[config.mk]
export PLATFORM = ihp-sg13g2
export DESIGN_NAME = dbus_slow_peri_bridge
export DESIGN_NICKNAME = d
export VERILOG_FILES = /design/src/rtl/dbus_slow_peri_bridge_pkg.sv /design/src/rtl/dbus_bridge_timer.sv /design/src/rtl/dbus_slow_peri_bridge.sv
export SDC_FILE = /design/constraint.sdc
export NUM_CORES = 1
export LEC_CHECK = 0
export ABC_AREA = 1
export BUFFER_PORTS_ARGS = -buffer_cell sg13g2_buf_2
export CORE_MARGIN = 22
export CORE_UTILIZATION = 30
export CTS_BUF_LIST = sg13g2_buf_4
export DETAILED_ROUTE_END_ITERATION = 8
export PLACE_DENSITY = 0.67
export SETUP_SLACK_MARGIN = 0.3
export SLEW_MARGIN = 20
export SYNTH_ARGS = -nofsm -noshare
export SYNTH_HDL_FRONTEND = slang
export SYNTH_SLANG_ARGS = --single-unit
[constraint.sdc]
create_clock -name clk -period 2 [get_ports clk]
set_input_delay 0 -clock clk [delete_from_list [all_inputs] [get_ports clk]]
set_output_delay 0 -clock clk [all_outputs]
set_load 0.05 [all_outputs]
[src/rtl/dbus_slow_peri_bridge_pkg.sv]
// Shared definitions for the dbus slow-peripheral bridge: FSM state type and the
// default read data returned when a transfer is terminated by the watchdog.
`ifndef DBUS_BRIDGE_ERR_RDATA
`define DBUS_BRIDGE_ERR_RDATA 32'hDEADBEEF
`endif

package dbus_slow_peri_bridge_pkg;

    typedef enum logic [1:0] {
        IDLE = 2'd0,
        REQ  = 2'd1,
        RESP = 2'd2
    } type_bridge_state_e;

    localparam int DEFAULT_TIMEOUT_CYCLES = 64;

endpackage

[src/rtl/dbus_bridge_timer.sv]
// Watchdog for the bridge REQ state; only built when DBUS_BRIDGE_TIMEOUT_EN is defined.
// The count equals the number of REQ cycles elapsed, including the current one.
`ifdef DBUS_BRIDGE_TIMEOUT_EN
module dbus_bridge_timer #(
    parameter int TIMEOUT_CYCLES = 64
) (
    input  logic clk,
    input  logic rst,
    input  logic clear,
    input  logic enable,
    output logic expired
);

    localparam int CW = $clog2(TIMEOUT_CYCLES + 1);

    logic [CW-1:0] count_q;

    // Clear fires on the IDLE->REQ edge, so the first REQ cycle already reads 1.
    always_ff @(posedge clk or posedge rst) begin
        if (rst) begin
            count_q <= '0;
        end else if (clear) begin
            count_q <= CW'(1);
        end else if (enable && !expired) begin
            count_q <= count_q + 1'b1;
        end
    end

    assign expired = enable && (count_q == CW'(TIMEOUT_CYCLES));

endmodule
`endif

[src/rtl/dbus_slow_peri_bridge.sv]
// Registered req/ack bridge between the dbus interconnect and one slow peripheral.
// Optional watchdog enabled by defining DBUS_BRIDGE_TIMEOUT_EN.
module dbus_slow_peri_bridge
    import dbus_slow_peri_bridge_pkg::*;
#(
    parameter int                    ADDR_WIDTH     = 32,
    parameter int                    DATA_WIDTH     = 32,
    parameter int                    TIMEOUT_CYCLES = DEFAULT_TIMEOUT_CYCLES,
    parameter logic [DATA_WIDTH-1:0] ERR_RDATA      = DATA_WIDTH'(`DBUS_BRIDGE_ERR_RDATA)
) (
    input  logic                    clk,
    input  logic                    rst,
    input  logic                    sel_i,
    input  logic                    dbus_req_i,
    input  logic                    dbus_w_en_i,
    input  logic [ADDR_WIDTH-1:0]   dbus_addr_i,
    input  logic [DATA_WIDTH-1:0]   dbus_wdata_i,
    input  logic [DATA_WIDTH/8-1:0] dbus_sel_byte_i,
    output logic [DATA_WIDTH-1:0]   dbus_rdata_o,
    output logic                    dbus_ack_o,
    output logic                    dbus_err_o,
    output logic                    p_req_o,
    output logic                    p_we_o,
    output logic [ADDR_WIDTH-1:0]   p_addr_o,
    output logic [DATA_WIDTH-1:0]   p_wdata_o,
    output logic [DATA_WIDTH/8-1:0] p_be_o,
    input  logic [DATA_WIDTH-1:0]   p_rdata_i,
    input  logic                    p_ack_i,
    output logic                    busy_o
);

    type_bridge_state_e state_q, state_d;

    logic                    start;
    logic                    timeout;
    logic                    we_q;
    logic [ADDR_WIDTH-1:0]   addr_q;
    logic [DATA_WIDTH-1:0]   wdata_q;
    logic [DATA_WIDTH/8-1:0] be_q;
    logic [DATA_WIDTH-1:0]   rdata_q;

    assign start = (state_q == IDLE) && sel_i && dbus_req_i;

`ifdef DBUS_BRIDGE_TIMEOUT_EN
    logic err_q;

    dbus_bridge_timer #(
        .TIMEOUT_CYCLES(TIMEOUT_CYCLES)
    ) u_timer (
        .clk     (clk),
        .rst     (rst),
        .clear   (start),
        .enable  (state_q == REQ),
        .expired (timeout)
    );

    // A peripheral ack in the expiry cycle wins, so err is only set when ack is absent.
    always_ff @(posedge clk or posedge rst) begin
        if (rst) begin
            err_q <= 1'b0;
        end else if (state_q == REQ) begin
            err_q <= timeout && !p_ack_i;
        end
    end

    assign dbus_err_o = dbus_ack_o && err_q;
`else
    logic unused_cfg;

    assign timeout    = 1'b0;
    assign dbus_err_o = 1'b0;
    assign unused_cfg = ^{ERR_RDATA, (TIMEOUT_CYCLES > 0)};
`endif

    always_ff @(posedge clk or posedge rst) begin
        if (rst) begin
            state_q <= IDLE;
        end else begin
            state_q <= state_d;
        end
    end

    always_comb begin
        state_d = state_q;
        case (state_q)
            IDLE:    if (start) state_d = REQ;
            REQ:     if (p_ack_i || timeout) state_d = RESP;
            RESP:    state_d = IDLE;
            default: state_d = IDLE;
        endcase
    end

    always_ff @(posedge clk or posedge rst) begin
        if (rst) begin
            we_q    <= 1'b0;
            addr_q  <= '0;
            wdata_q <= '0;
            be_q    <= '0;
            rdata_q <= '0;
        end else begin
            if (start) begin
                we_q    <= dbus_w_en_i;
                addr_q  <= dbus_addr_i;
                wdata_q <= dbus_wdata_i;
                be_q    <= dbus_sel_byte_i;
            end
            if (state_q == REQ) begin
                if (p_ack_i) begin
                    rdata_q <= we_q ? '0 : p_rdata_i;
                end
`ifdef DBUS_BRIDGE_TIMEOUT_EN
                else if (timeout) begin
                    rdata_q <= ERR_RDATA;
                end
`endif
            end
        end
    end

    assign p_req_o      = (state_q == REQ);
    assign p_we_o       = we_q;
    assign p_addr_o     = addr_q;
    assign p_wdata_o    = wdata_q;
    assign p_be_o       = be_q;
    assign dbus_ack_o   = (state_q == RESP);
    assign dbus_rdata_o = dbus_ack_o ? rdata_q : '0;
    assign busy_o       = (state_q != IDLE);

endmodule

# Word-level counts from Yosys, hierarchy flattened
# Cells that the tools add are included.
dict set report totals {
  ff_bits 103
  word_cells 21
}
dict set report op_classes {
  eq_ne 4
  mux 5
  n_reduce_logical 6
}
# operator n
set ops {}
lappend ops {{$mux 32} 2}
lappend ops {{$mux 2} 2}
lappend ops {{$pmux 2 s2} 1}
lappend ops {{$reduce_and 2->1} 2}
lappend ops {{$eq 2x1->1 const B} 1}
lappend ops {{$eq 2x2->1 const B} 1}
lappend ops {{$logic_and 1x1->1} 2}
lappend ops {{$logic_not 2->1} 1}
lappend ops {{$ne 2x1->1 const B} 1}
lappend ops {{$ne 2x2->1 const B} 1}
lappend ops {{$reduce_bool 2->1} 1}

# Longest topological paths before layout
# Gate-level depths: netlist of the first run.
dict set report logic_depth {
  depth_word 5
  mapped_depth 7
  ltp_nobuf 5
}

# Worst setup path before layout of the first run
# OpenSTA, ideal clock, no wires.
dict set report synth_timing {
  path_kind {register to output}
  startpoint {register state_q[1]}
  endpoint {output dbus_rdata_o[0]}
  arrival_ps 1198
  required_time_ps 2000
  slack_ps 802
  path_stages_with_launch 6
  path_buffers 1
  path_cell_list {dfrbpq_1 -> inv_2 -> nor2_1 -> inv_1 -> buf_2 -> nor2b_1}
}
dict set report synth_between {
  elab_chain_cells 2
}
# element line_no
set synth_rtl {}
lappend synth_rtl {{from (decl)} dbus_slow_peri_bridge.sv:32} ;# type_bridge_state_e state_q, state_d;
lappend synth_rtl {{from (signal assigned)} dbus_slow_peri_bridge.sv:79} ;# state_q <= state_d;
lappend synth_rtl {{$eq 2x2->1} dbus_slow_peri_bridge.sv:125} ;# assign dbus_ack_o = (state_q == RESP);
lappend synth_rtl {{via dbus_ack_o} dbus_slow_peri_bridge.sv:20} ;# output logic dbus_ack_o,
lappend synth_rtl {{$mux 32} dbus_slow_peri_bridge.sv:126} ;# assign dbus_rdata_o = dbus_ack_o ? rdata_q : '0;
lappend synth_rtl {{to (decl)} dbus_slow_peri_bridge.sv:19} ;# output logic [DATA_WIDTH-1:0] dbus_rdata_o,
# The timed path passes the listed nets, and every way through them passes these cells.

# Worst setup path in the final report of the first run
dict set report layout_timing {
  startpoint {register state_q[0]}
  endpoint {register addr_q[6], in the netlist p_addr_o[6]}
}
dict set report layout_between {
  elab_chain_cells 3
}
# element line_no
set layout_rtl {}
lappend layout_rtl {{$logic_not 2->1} dbus_slow_peri_bridge.sv:42} ;# assign start = (state_q == IDLE) && sel_i && dbus_req_i;
lappend layout_rtl {{$logic_and 1x1->1 (2 in series)} dbus_slow_peri_bridge.sv:42}
lappend layout_rtl {{to (signal assigned)} dbus_slow_peri_bridge.sv:103} ;# addr_q <= dbus_addr_i;
lappend layout_rtl {{to (decl)} dbus_slow_peri_bridge.sv:37} ;# logic [ADDR_WIDTH-1:0] addr_q;
# No other way between the ends.
# A chain may end at the register's enable or synchronous reset.

==> summary.md, run 1 <==
| Metric | Value |
|---|---|
| Setup Buffers After CTS | `0` |
| Worst min-delay path class | `in -> reg` |
| Post-synth top flop | `dfrbpq_1` |
| CP Data Arrival Time | `1.66 ns` |
| CTS max path bufs | `2` |
| DRT Pass-1 Iters | `4` |
| Synth warn | `1` |
| Worst slew pin tran | `around 0.25 ns` |
| Leading area contributor after synthesis | `dfrbpq_1` |
| P&R area growth vs syn | `45.2%` |
| Crit-path max FO | `8` |
| Nets | `slightly below 1,000` |
| Wire length on Metal2 | `12,600 um` |
| Post-Route WL | `roughly 24,000 um` |
| DIE HEIGHT | `about 210 um` |
| Initial Util | `30.6%` |
| Synthesized net count | `630` |
| Hold WS | `between 0.08 and 0.09 ns` |
| Cell row count | `44` |
| Mapped Cells | `approximately 520` |
| Hold buffer count at CTS | `106` |
| Yosys top cell area share | `between 50% and 60%` |
| Maxcap violations | `0` |
| IO Count | `211` |
| DR top layer | `Metal4` |
| Synthesis-stage register bit count | `103` |
| Final ANT Viol Nets | `0` |
| Initial antenna violation count | `0` |
| Aggregate global routing overflow | `0` |
| Leak | `about 1100 nW` |
| CP Launch Type | `register` |
| Power per cell area | `around 500 mW/mm2` |
| Fmax | `between 0.6 and 0.7 GHz` |
| Vias in the first global route | `~5,000` |
| Total CTS buffers | `17` |
| Violated checks | `max-fanout violations` |
| Chip width | `around 210 um` |
| Max Slew Vio Count | `0` |
| Crit Path Category | `reg -> reg` |
| Die area | `~0.045 mm2` |
| Fillcell total | `between 1,500 and 2,000` |
| Worst Setup End Kind | `register` |
| Metal3 Wirelength | `11,000 um` |
| Max-slew headroom | `~90%` |
| Clock skew | `between 0.005 and 0.006 ns` |
| Setup Viol. Count Final | `0` |
| Share of cells above drive strength 1 | `25.9%` |
| GRT Overall Usage | `7.23%` |
| Clk root buf | `buf_4` |
| Pin count of the biggest net entering global routing | `17` |
| First-pass GRT wire length | `about 36,000 um` |
| CTS tree | `built` |
| H-tree lvl count | `4` |
| Fin. Hold Viols | `0` |
| Netlist cell types | `15` |
| Synth top area cells | `dfrbpq_1, nand2_1, nand3_1, nor2b_1, buf_8` |
| Number of well taps | `0` |
| Unrepaired setup endpoints after global routing | `no` |
| Port Buffers | `around 210` |
| Status | `complete, but fails checks` |
| Most frequent cell after synthesis | `nand2_1` |
| WL/cell | `~27 um` |
| Routability cong. | `between 0.5 and 0.6` |
| Sequential-to-total area share from yosys stat | `58.8%` |
| Max-fanout violation count | `1` |
| Worst EP required | `2.19 ns` |
| Starting DRT DRC Count | `around 240` |
| Mapped Avg Cell Area | `16.4 um2` |
| Metal4 wire len | `a little over 700 um` |
| Clk pin slew, worst setup/hold paths | `0.06 ns` |
| Commonest cells in the netlist | `nand2_1, dfrbpq_1, nand3_1` |
| ANT cells | `0` |
| Max IR drop VDD | `about 0.016 V` |
| Fin crit period | `around 1.5 ns` |
| Total core area | `approximately 0.028 mm2` |
| Final Cycle Share | `73.4%` |
| Num Clock Sinks | `between 100 and 150` |
| Hpwl dp | `roughly 18,000 um` |
| Drt via density | `~5.2` |
| Clock Latency Late Sink | `approximately 0.31 ns` |
| Setup TNS | `0 ns` |
| Drc violations | `0` |
| Quantity of gates resized following cts | `0` |
| Post-synthesis instance area | `around 0.0086 mm2` |
| Vias | `between 4,000 and 5,000` |
metal layers:
metal | vias up | global-route usage, %
Metal1 | 2443 | -
Metal2 | 2113 | 17.6
Metal3 | 89 | 11.6
Metal4 | 0 | 0.385
Metal5 | - | 0
final timing paths:
| kind | endpoint | slack, ns | cells after the start | start |
|---|---|---|---|---|
| hold reg to reg | p_wdata_o[13] | 0.29 | 2 | p_wdata_o[13] |
| setup / recovery | p_addr_o[6] | 0.53 | 6 | state_q[0] |
| setup reg to reg | p_addr_o[6] | 0.53 | 6 | state_q[0] |
| max in group asynchronous | rdata_q[12] | 1.33 | 5 | rst |
| min in group asynchronous | rdata_q[19] | 0.11 | 3 | rst |
| hold / removal | p_addr_o[29] | 0.08 | 6 | dbus_req_i |
where the power goes:
group | switching [W] | total, W | internal, W
clock network | 0.000462 | 0.000788 | 0.000325
logic | 0.00112 | 0.00178 | 0.000656
registers | 0.000185 | 0.00370 | 0.00351
total | 0.00177 | 0.00626 | 0.00449
flip-flops by register name, indices dropped and copies added, names as in the netlist:
name,flops
p_addr_o,32
p_wdata_o,32
rdata_q,32
p_be_o,4
state_q,2
p_we_o,1
critical path: stages (launching register included):
cell and delay (ns):
dfrbpq_1 0.21, nor2_2 0.16, buf_1 0.23, buf_1 0.20, nand3_1 0.11, dlygate4sd3_1 0.40
nand2_1 0.04
kinds of logic after synthesis:
kind of cell | after synthesis | share of synthesized area, %
other | 1 | 0.0845
AOI/OAI and AO/OA | 1 | 0.106
DFF | 103 | 58.8
and+or+nand+nor | 374 | 34.6
buffers and inverters | 45 | 6.49
cell type report:
class                      instances  area [um2]  area share (%)
clock inverter                     9        49.0           0.393
inverter                           6        38.1           0.306
multi-input combinational        375        2980            23.9
clock buffer                      17         247            1.98
tie                                1        7.26          0.0582
sequential                       103        5050            40.5
timing repair buffer             381        4110            32.9
metrics by stage:
step	cell area (um2)	instances	power, W	util, %	setup WS [ns]
floorplan	8590	524	0.00486	-	0.802
global route	12500	892	0.00654	44.4	0.326
detailed placement	10400	760	0.00539	37.2	0.766
CTS	12500	892	0.00630	44.4	0.456
global placement	10400	760	0.00537	37.2	0.773
finish	12500	892	0.00626	44.4	0.532
cell usage in the layout, fill, tap and decap left out:
cell / synthesis / layout
buf_1: 13 / 66
tielo: 1 / 1
inv_2: 2 / 3
o21ai_1: 1 / 1
nor2b_1: 65 / 65
buf_2: 11 / 209
buf_4: 3 / 17
inv_1: 4 / 12
nand3_1: 70 / 70
nand2_1: 236 / 236
dlygate4sd3_1: 0 / 106
dfrbpq_1: 103 / 103
nor2_2: 1 / 1
nor2_1: 1 / 1
nand2_2: 1 / 1
No activity file was read; power rests on OpenSTA's default activity.
==> run 2, diff against run 1 <==
--- a/config.mk
+++ b/config.mk
@@ -11,7 +11,7 @@
 export CORE_UTILIZATION = 30
 export CTS_BUF_LIST = sg13g2_buf_4
 export DETAILED_ROUTE_END_ITERATION = 8
-export PLACE_DENSITY = 0.67
+export PLACE_DENSITY = 0.65
 export SETUP_SLACK_MARGIN = 0.3
 export SLEW_MARGIN = 20
 export SYNTH_ARGS = -nofsm -noshare
==> constraint.sdc (replaced) <==
create_clock -name clk -period 1.5 [get_ports clk]
set_input_delay 0 -clock clk [delete_from_list [all_inputs] [get_ports clk]]
set_output_delay 0 -clock clk [all_outputs]
set_load 0.05 [all_outputs]
==> run 2 against run 1 <==
  * The run still ends with max-fanout violations unresolved
  * Final area increased by 3.7%
  * Clock skew rose by 0.0055 ns
  * Sequential share of layout area down 1.4 points
  * Worst hold slack gained 0.052 ns
  * Count of clock-buffer cells in the layout stayed put
==> summary.md, run 2 (synthesis results as in run 1) <==
| Metric | Value |
|---|---|
| Vias | `approximately 4,700` |
| Status | `complete, but fails checks` |
| WL/cell | `around 27 um` |
| Unrepaired setup endpoints after global routing | `yes` |
| Clock Latency Late Sink | `~0.31 ns` |
| GRT Overall Usage | `just over 7%` |
| GRT busiest layer | `Metal2` |
| DIE HEIGHT | `~210 um` |
| Vias in the first global route | `around 5,000` |
| Setup TNS | `0 ns` |
| Crit-path slowest cell | `dfrbpq_2` |
| Routability cong. | `slightly above 0.6` |
| CP Launch Type | `register` |
| ANT cells | `0` |
| Worst min-delay path class | `in -> reg` |
| Number of well taps | `0` |
| CP Data Arrival Time | `between 1 and 1.5 ns` |
| Worst Hold Depth | `6` |
| RR Startpoint | `state_q[0]` |
| R2R setup slack | `between 0.4 and 0.5 ns` |
| Worst EP required | `about 1.5 ns` |
| Max-slew headroom | `85.7%` |
| Post-Route WL | `~25,000 um` |
| Pin count of the biggest net entering global routing | `17` |
| Leak | `1050 nW` |
| Worst Hold Path EP | `p_wdata_o[13]` |
| Worst Setup End Kind | `output pin` |
| Worst slew pin tran | `roughly 0.36 ns` |
| DRT Pass-1 Iters | `4` |
| Hpwl dp | `18,000 um` |
| Die area | `~0.045 mm2` |
| CP bufs+invs | `5` |
| Setup Viol. Count Final | `0` |
| H-tree lvl count | `4` |
| Nets | `between 900 and 1,000` |
| Final Cycle Share | `between 70 and 80%` |
| Maxcap violations | `0` |
| Cell row count | `44` |
| Initial Util | `a little under a third` |
| GRT Metal2 Usage | `17.1%` |
| Crit-path cells | `inv_2, nor2_2, inv_2, buf_8, buf_1, nor2b_1, buf_8` |
| Clock skew | `0.0108 ns` |
| Share of cells above drive strength 1 | `29.9%` |
| Drt via density | `approximately 5.2` |
| Total Power Consumption | `around 0.0085 W` |
| Total core area | `0.0281 mm2` |
| Metal4 usage | `less than 1%` |
| Starting DRT DRC Count | `264` |
| Chip width | `213 um` |
| Cell family with most CP delay | `buffers and inverters` |
| Worst R2R Path Depth | `6` |
| Power per cell area | `between 600 and 700 mW/mm2` |
| Hold Startpoint | `dbus_req_i` |
| CTS tree | `built` |
| CTS max path bufs | `2` |
| First-pass GRT wire length | `36,200 um` |
| Metal3 Track Usage GR | `about an eighth` |
| Num Clock Sinks | `around 100` |
| Fmax | `roughly 0.86 GHz` |
| Commonest cells after routing, fill and taps aside | `nand2_1, buf_2, dlygate4sd3_1, dfrbpq_1, nand3_1` |
| Fin. Hold Viols | `0` |
| Crit Path Category | `reg -> out` |
| IO Count | `211` |
| Clk root buf | `buf_4` |
| Max Slew Vio Count | `0` |
| Violated checks | `max-fanout violations` |
| Aggregate global routing overflow | `0` |
| Drc violations | `0` |
| Fin crit period | `between 1 and 1.5 ns` |
| P&R area growth vs syn | `50.5%` |
| Max-fanout violation count | `1` |
| Commonest non-fill, non-tap cell in the layout | `nand2_1` |
| Initial antenna violation count | `0` |
| Worst flop-to-flop path endpoint | `p_addr_o[3]` |
| Max IR drop VDD | `between 0.008 and 0.009 V` |
| Port Buffers | `approximately 210` |
| Total CTS buffers | `17` |
| Final ANT Viol Nets | `0` |
| Critical path's largest stage delay | `~0.20 ns` |
| Crit-path max FO | `8` |
| Clk pin slew, worst setup/hold paths | `roughly 0.050 ns` |
[run 2: cell count changes in the layout (fill, tap and decap cells not counted), moves of 2 or more]
cell / delta
buf_4: +12
buf_8: +18
dlygate4sd3_1: -3
buf_2: -11
nor2b_2: +15
dfrbpq_2: +2
dfrbpq_1: -2
buf_1: -8
nor2b_1: -15
[run 2: worst max-delay path by stage]
stage | startpoint | end | slack [ns] | cells past startpoint
after global placement | state_q[0] | rdata_q[16] | 0.37 | 5
after floorplan | state_q[1] | dbus_rdata_o[0] | 0.30 | 5
after CTS | state_q[0] | rdata_q[16] | 0.30 | 5
after global routing | state_q[1] | dbus_rdata_o[1] | 0.21 | 7
after detailed placement | state_q[0] | rdata_q[16] | 0.34 | 5
final | state_q[1] | dbus_rdata_o[1] | 0.34 | 7
[run 2: power by group]
group	switching (W)	total [W]	internal (W)
Clock	0.000621	0.00106	0.000433
Sequential	0.000262	0.00495	0.00469
Combinational	0.00153	0.00250	0.000971
[run 2: through the flow]
step / hold WS, ns / setup WS (ns) / util (%) / cells / cell area (um2)
floorplan: 0.0815 / 0.302 / - / 524 / 8590
global placement: 0.176 / 0.366 / 37.3 / 765 / 10500
detailed placement: 0.170 / 0.342 / 37.3 / 765 / 10500
CTS: 0.0613 / 0.296 / 44.6 / 894 / 12500
global route: 0.116 / 0.212 / 46.0 / 900 / 12900
finish: 0.134 / 0.342 / 46.0 / 900 / 12900
[run 2: final cells by class]
class	count	area [um2]
clock buffer	17	247
clock inverter	9	49.0
fill	1663	15200
inverter	6	39.9
multi-input combinational	375	3030
sequential	103	5050
tie	1	7.26
timing repair buffer	389	4500
[run 2: per-layer routing]
| metal | vias up | wire [um] |
|---|---|---|
| Metal1 | 2458 | - |
| Metal5 | - | 0 |
| Metal4 | 0 | 605 |
| Metal3 | 82 | 11500 |
| Metal2 | 2167 | 12500 |
[run 2: repair_timing]
action	CTS	global route
setup buffers	0	6
pin swaps	0	3
cloned	0	0
hold buffers	103	0
gates resized for setup	11	66
setup endpoints to repair	24	98
endpoints found under the hold margin	104	0
[run 2: tightest hold or removal path, delay by kind of cell]
family	cells	cell delay [ns]
simple gates	3	0.16
buf+inv	3	0.24
==> run 3, diff against run 2 <==
==> constraint.sdc (replaced) <==
create_clock -name clk -period 1.2 [get_ports clk]
set_input_delay 0 -clock clk [delete_from_list [all_inputs] [get_ports clk]]
set_output_delay 0 -clock clk [all_outputs]
set_load 0.05 [all_outputs]
==> run 3 against run 2 <==
  * The flow still finishes with violations (max-fanout violations)
  * First-iteration DRC count decreased by 21%
  * Sequential power grew 26%
  * Via count increased by 3.5%
  * Flip-flop and latch count unchanged
  * Worst setup slack got worse by 0.17 ns
  * Die area stayed put
  * Final cell count up 3.9%
  * Largest power group unchanged
==> summary.md, run 3 (synthesis results as in run 1) <==
| Metric | Value |
|---|---|
| Vias in the first global route | `roughly 5,100` |
| Cell family with most CP delay | `buffers and inverters` |
| Power per cell area | `764 mW/mm2` |
| Initial antenna violation count | `0` |
| Cell row count | `44` |
| Fin crit period | `1.03 ns` |
| CP Launch Type | `register` |
| Nets | `approximately 1,000` |
| Fillcell total | `approximately 1,500` |
| Fin. Hold Viols | `0` |
| Crit-path cells | `nor2_2, buf_2, buf_8, nand2_2, buf_8, buf_8, buf_16, nand2_2, nand2_2` |
| P&R area growth vs syn | `74.2%` |
| Worst EP required | `1.39 ns` |
| Critical path's largest stage delay | `about 0.21 ns` |
| First-pass GRT wire length | `38,600 um` |
| Status | `complete, but fails checks` |
| Aggregate global routing overflow | `0` |
| Total core area | `approximately 0.028 mm2` |
| Setup Viol. Count Final | `0` |
| Final instance area | `0.0150 mm2` |
| Clock skew | `about 0.0045 ns` |
| Routability cong. | `slightly above 0.6` |
| Port Buffers | `209` |
| Wire length on Metal2 | `14,700 um` |
| Fmax | `a little under 1 GHz` |
| Metal4 wire len | `a little over 1000 um` |
| Clk root buf | `buf_4` |
| Total CTS buffers | `17` |
| Area after DPL | `approximately 0.011 mm2` |
| Num Clock Sinks | `approximately 100` |
| CTS max path bufs | `2` |
| Crit-path max FO | `8` |
| Clock Latency Late Sink | `~0.3 ns` |
| IO Count | `about 210` |
| WL/cell | `approximately 29 um` |
| Worst slew pin tran | `~0.24 ns` |
| Initial Util | `around 31%` |
| CP bufs+invs | `5` |
| Final Cycle Share | `around 86%` |
| Setup TNS | `0 ns` |
| DIE HEIGHT | `between 200 and 250 um` |
| Metal3 Wirelength | `11,300 um` |
| ANT cells | `0` |
| Crit Path Category | `reg -> reg` |
| Hpwl dp | `17,900 um` |
| Worst min-delay path class | `in -> reg` |
| Starting DRT DRC Count | `roughly 210` |
| Vias | `roughly 5,000` |
| Die area | `0.0454 mm2` |
| Max IR drop VDD | `between 0.01 and 0.015 V` |
| Chip width | `~210 um` |
| CP Data Arrival Time | `around 1.2 ns` |
| Max Slew Vio Count | `0` |
| Violated checks | `max-fanout violations` |
| Drc violations | `0` |
| Drt via density | `~5.2` |
| Clk pin slew, worst setup/hold paths | `0.05 ns` |
| CTS tree | `built` |
| Maxcap violations | `0` |
| H-tree lvl count | `4` |
| Commonest non-fill, non-tap cell in the layout | `buf_2` |
| Final ANT Viol Nets | `0` |
| Worst Setup End Kind | `register` |
| DRT Pass-1 Iters | `5` |
| Post-Route WL | `roughly 27,000 um` |
| Max-slew headroom | `about nine tenths` |
| Number of well taps | `0` |
| DR top layer | `Metal4` |
| Share of cells above drive strength 1 | `46.4%` |
| Max-fanout violation count | `1` |
| Crit-path slowest cell | `dfrbpq_2` |
| Leak | `roughly 1000 nW` |
| GRT Overall Usage | `under 10%` |
| Commonest cells after routing, fill and taps aside | `buf_2, nand2_1, nand2_2, dlygate4sd3_1, dfrbpq_1` |
| Pin count of the biggest net entering global routing | `17` |
| Unrepaired setup endpoints after global routing | `yes` |
==> run 3: cell count changes in the layout (fill, tap and decap cells not counted), sizes merged <==
cell / delta
buf: +35
==> run 3: timing repair <==
item / in CTS / in global routing
endpoints found under the setup margin: 128 / 137
gates resized for setup: 245 / 98
pin swaps: 7 / 4
hold buffers: 103 / 0
setup buffers: 27 / 6
endpoints found under the hold margin: 104 / 0
==> run 3: area by class of cell <==
| cell class | count | area [um2] | share of cell area, % |
|---|---|---|---|
| timing repair buffer | 424 | 6070 | 40.6 |
| sequential | 103 | 5050 | 33.8 |
| multi-input combinational | 375 | 3480 | 23.2 |
| clock buffer | 17 | 247 | 1.65 |
| inverter | 6 | 52.6 | 0.352 |
| clock inverter | 9 | 49.0 | 0.328 |
| tie | 1 | 7.26 | 0.0485 |
==> run 3: stage by stage <==
| step | utilization (%) | std cells | power (W) | hold WS, ns | setup WS [ns] |
|---|---|---|---|---|---|
| 3_3_place_gp | 37.7 | 773 | 0.00900 | 0.176 | 0.170 |
| 3_5_place_dp | 37.7 | 773 | 0.00902 | 0.167 | 0.154 |
| 4_1_cts | 50.9 | 929 | 0.0112 | 0.0817 | 0.157 |
| 5_1_grt | 53.2 | 935 | 0.0119 | 0.130 | 0.0841 |
| 2_1_floorplan | - | 524 | 0.00809 | 0.0815 | 0.202 |
| 6_report | 53.2 | 935 | 0.0114 | 0.129 | 0.170 |
==> run 3: report_power, final <==
part / internal, W / switching (W) / total (W)
Clock: 0.000541 / 0.000765 / 0.00131
Combinational: 0.00178 / 0.00208 / 0.00386
Sequential: 0.00586 / 0.000396 / 0.00626
==> run 3: per-layer routing <==
| metal | global-route usage (%) | vias to the layer above |
|---|---|---|
| Metal5 | 0 | - |
| Metal4 | 0.365 | 0 |
| Metal3 | 11.9 | 122 |
| Metal2 | 19.7 | 2213 |
| Metal1 | - | 2539 |
==> run 3: final timing paths <==
path,slack [ns],endpoint,start,cells after the start
setup / recovery,0.17,p_addr_o[28],state_q[1],9
hold / removal,0.13,p_addr_o[26],dbus_req_i,6
setup reg to reg,0.17,p_addr_o[28],state_q[1],9
hold reg to reg,0.29,p_be_o[2],p_be_o[2],2
max in group asynchronous,0.42,p_addr_o[25],rst,5
min in group asynchronous,0.30,rdata_q[17],rst,3
==> run 3: tightest hold or removal path, cell delays in order <==
cell and delay, ns:
buf_2 0.06, nand2_1 0.06, inv_2 0.08, buf_1 0.11, nand3_1 0.05, nand2_1 0.04
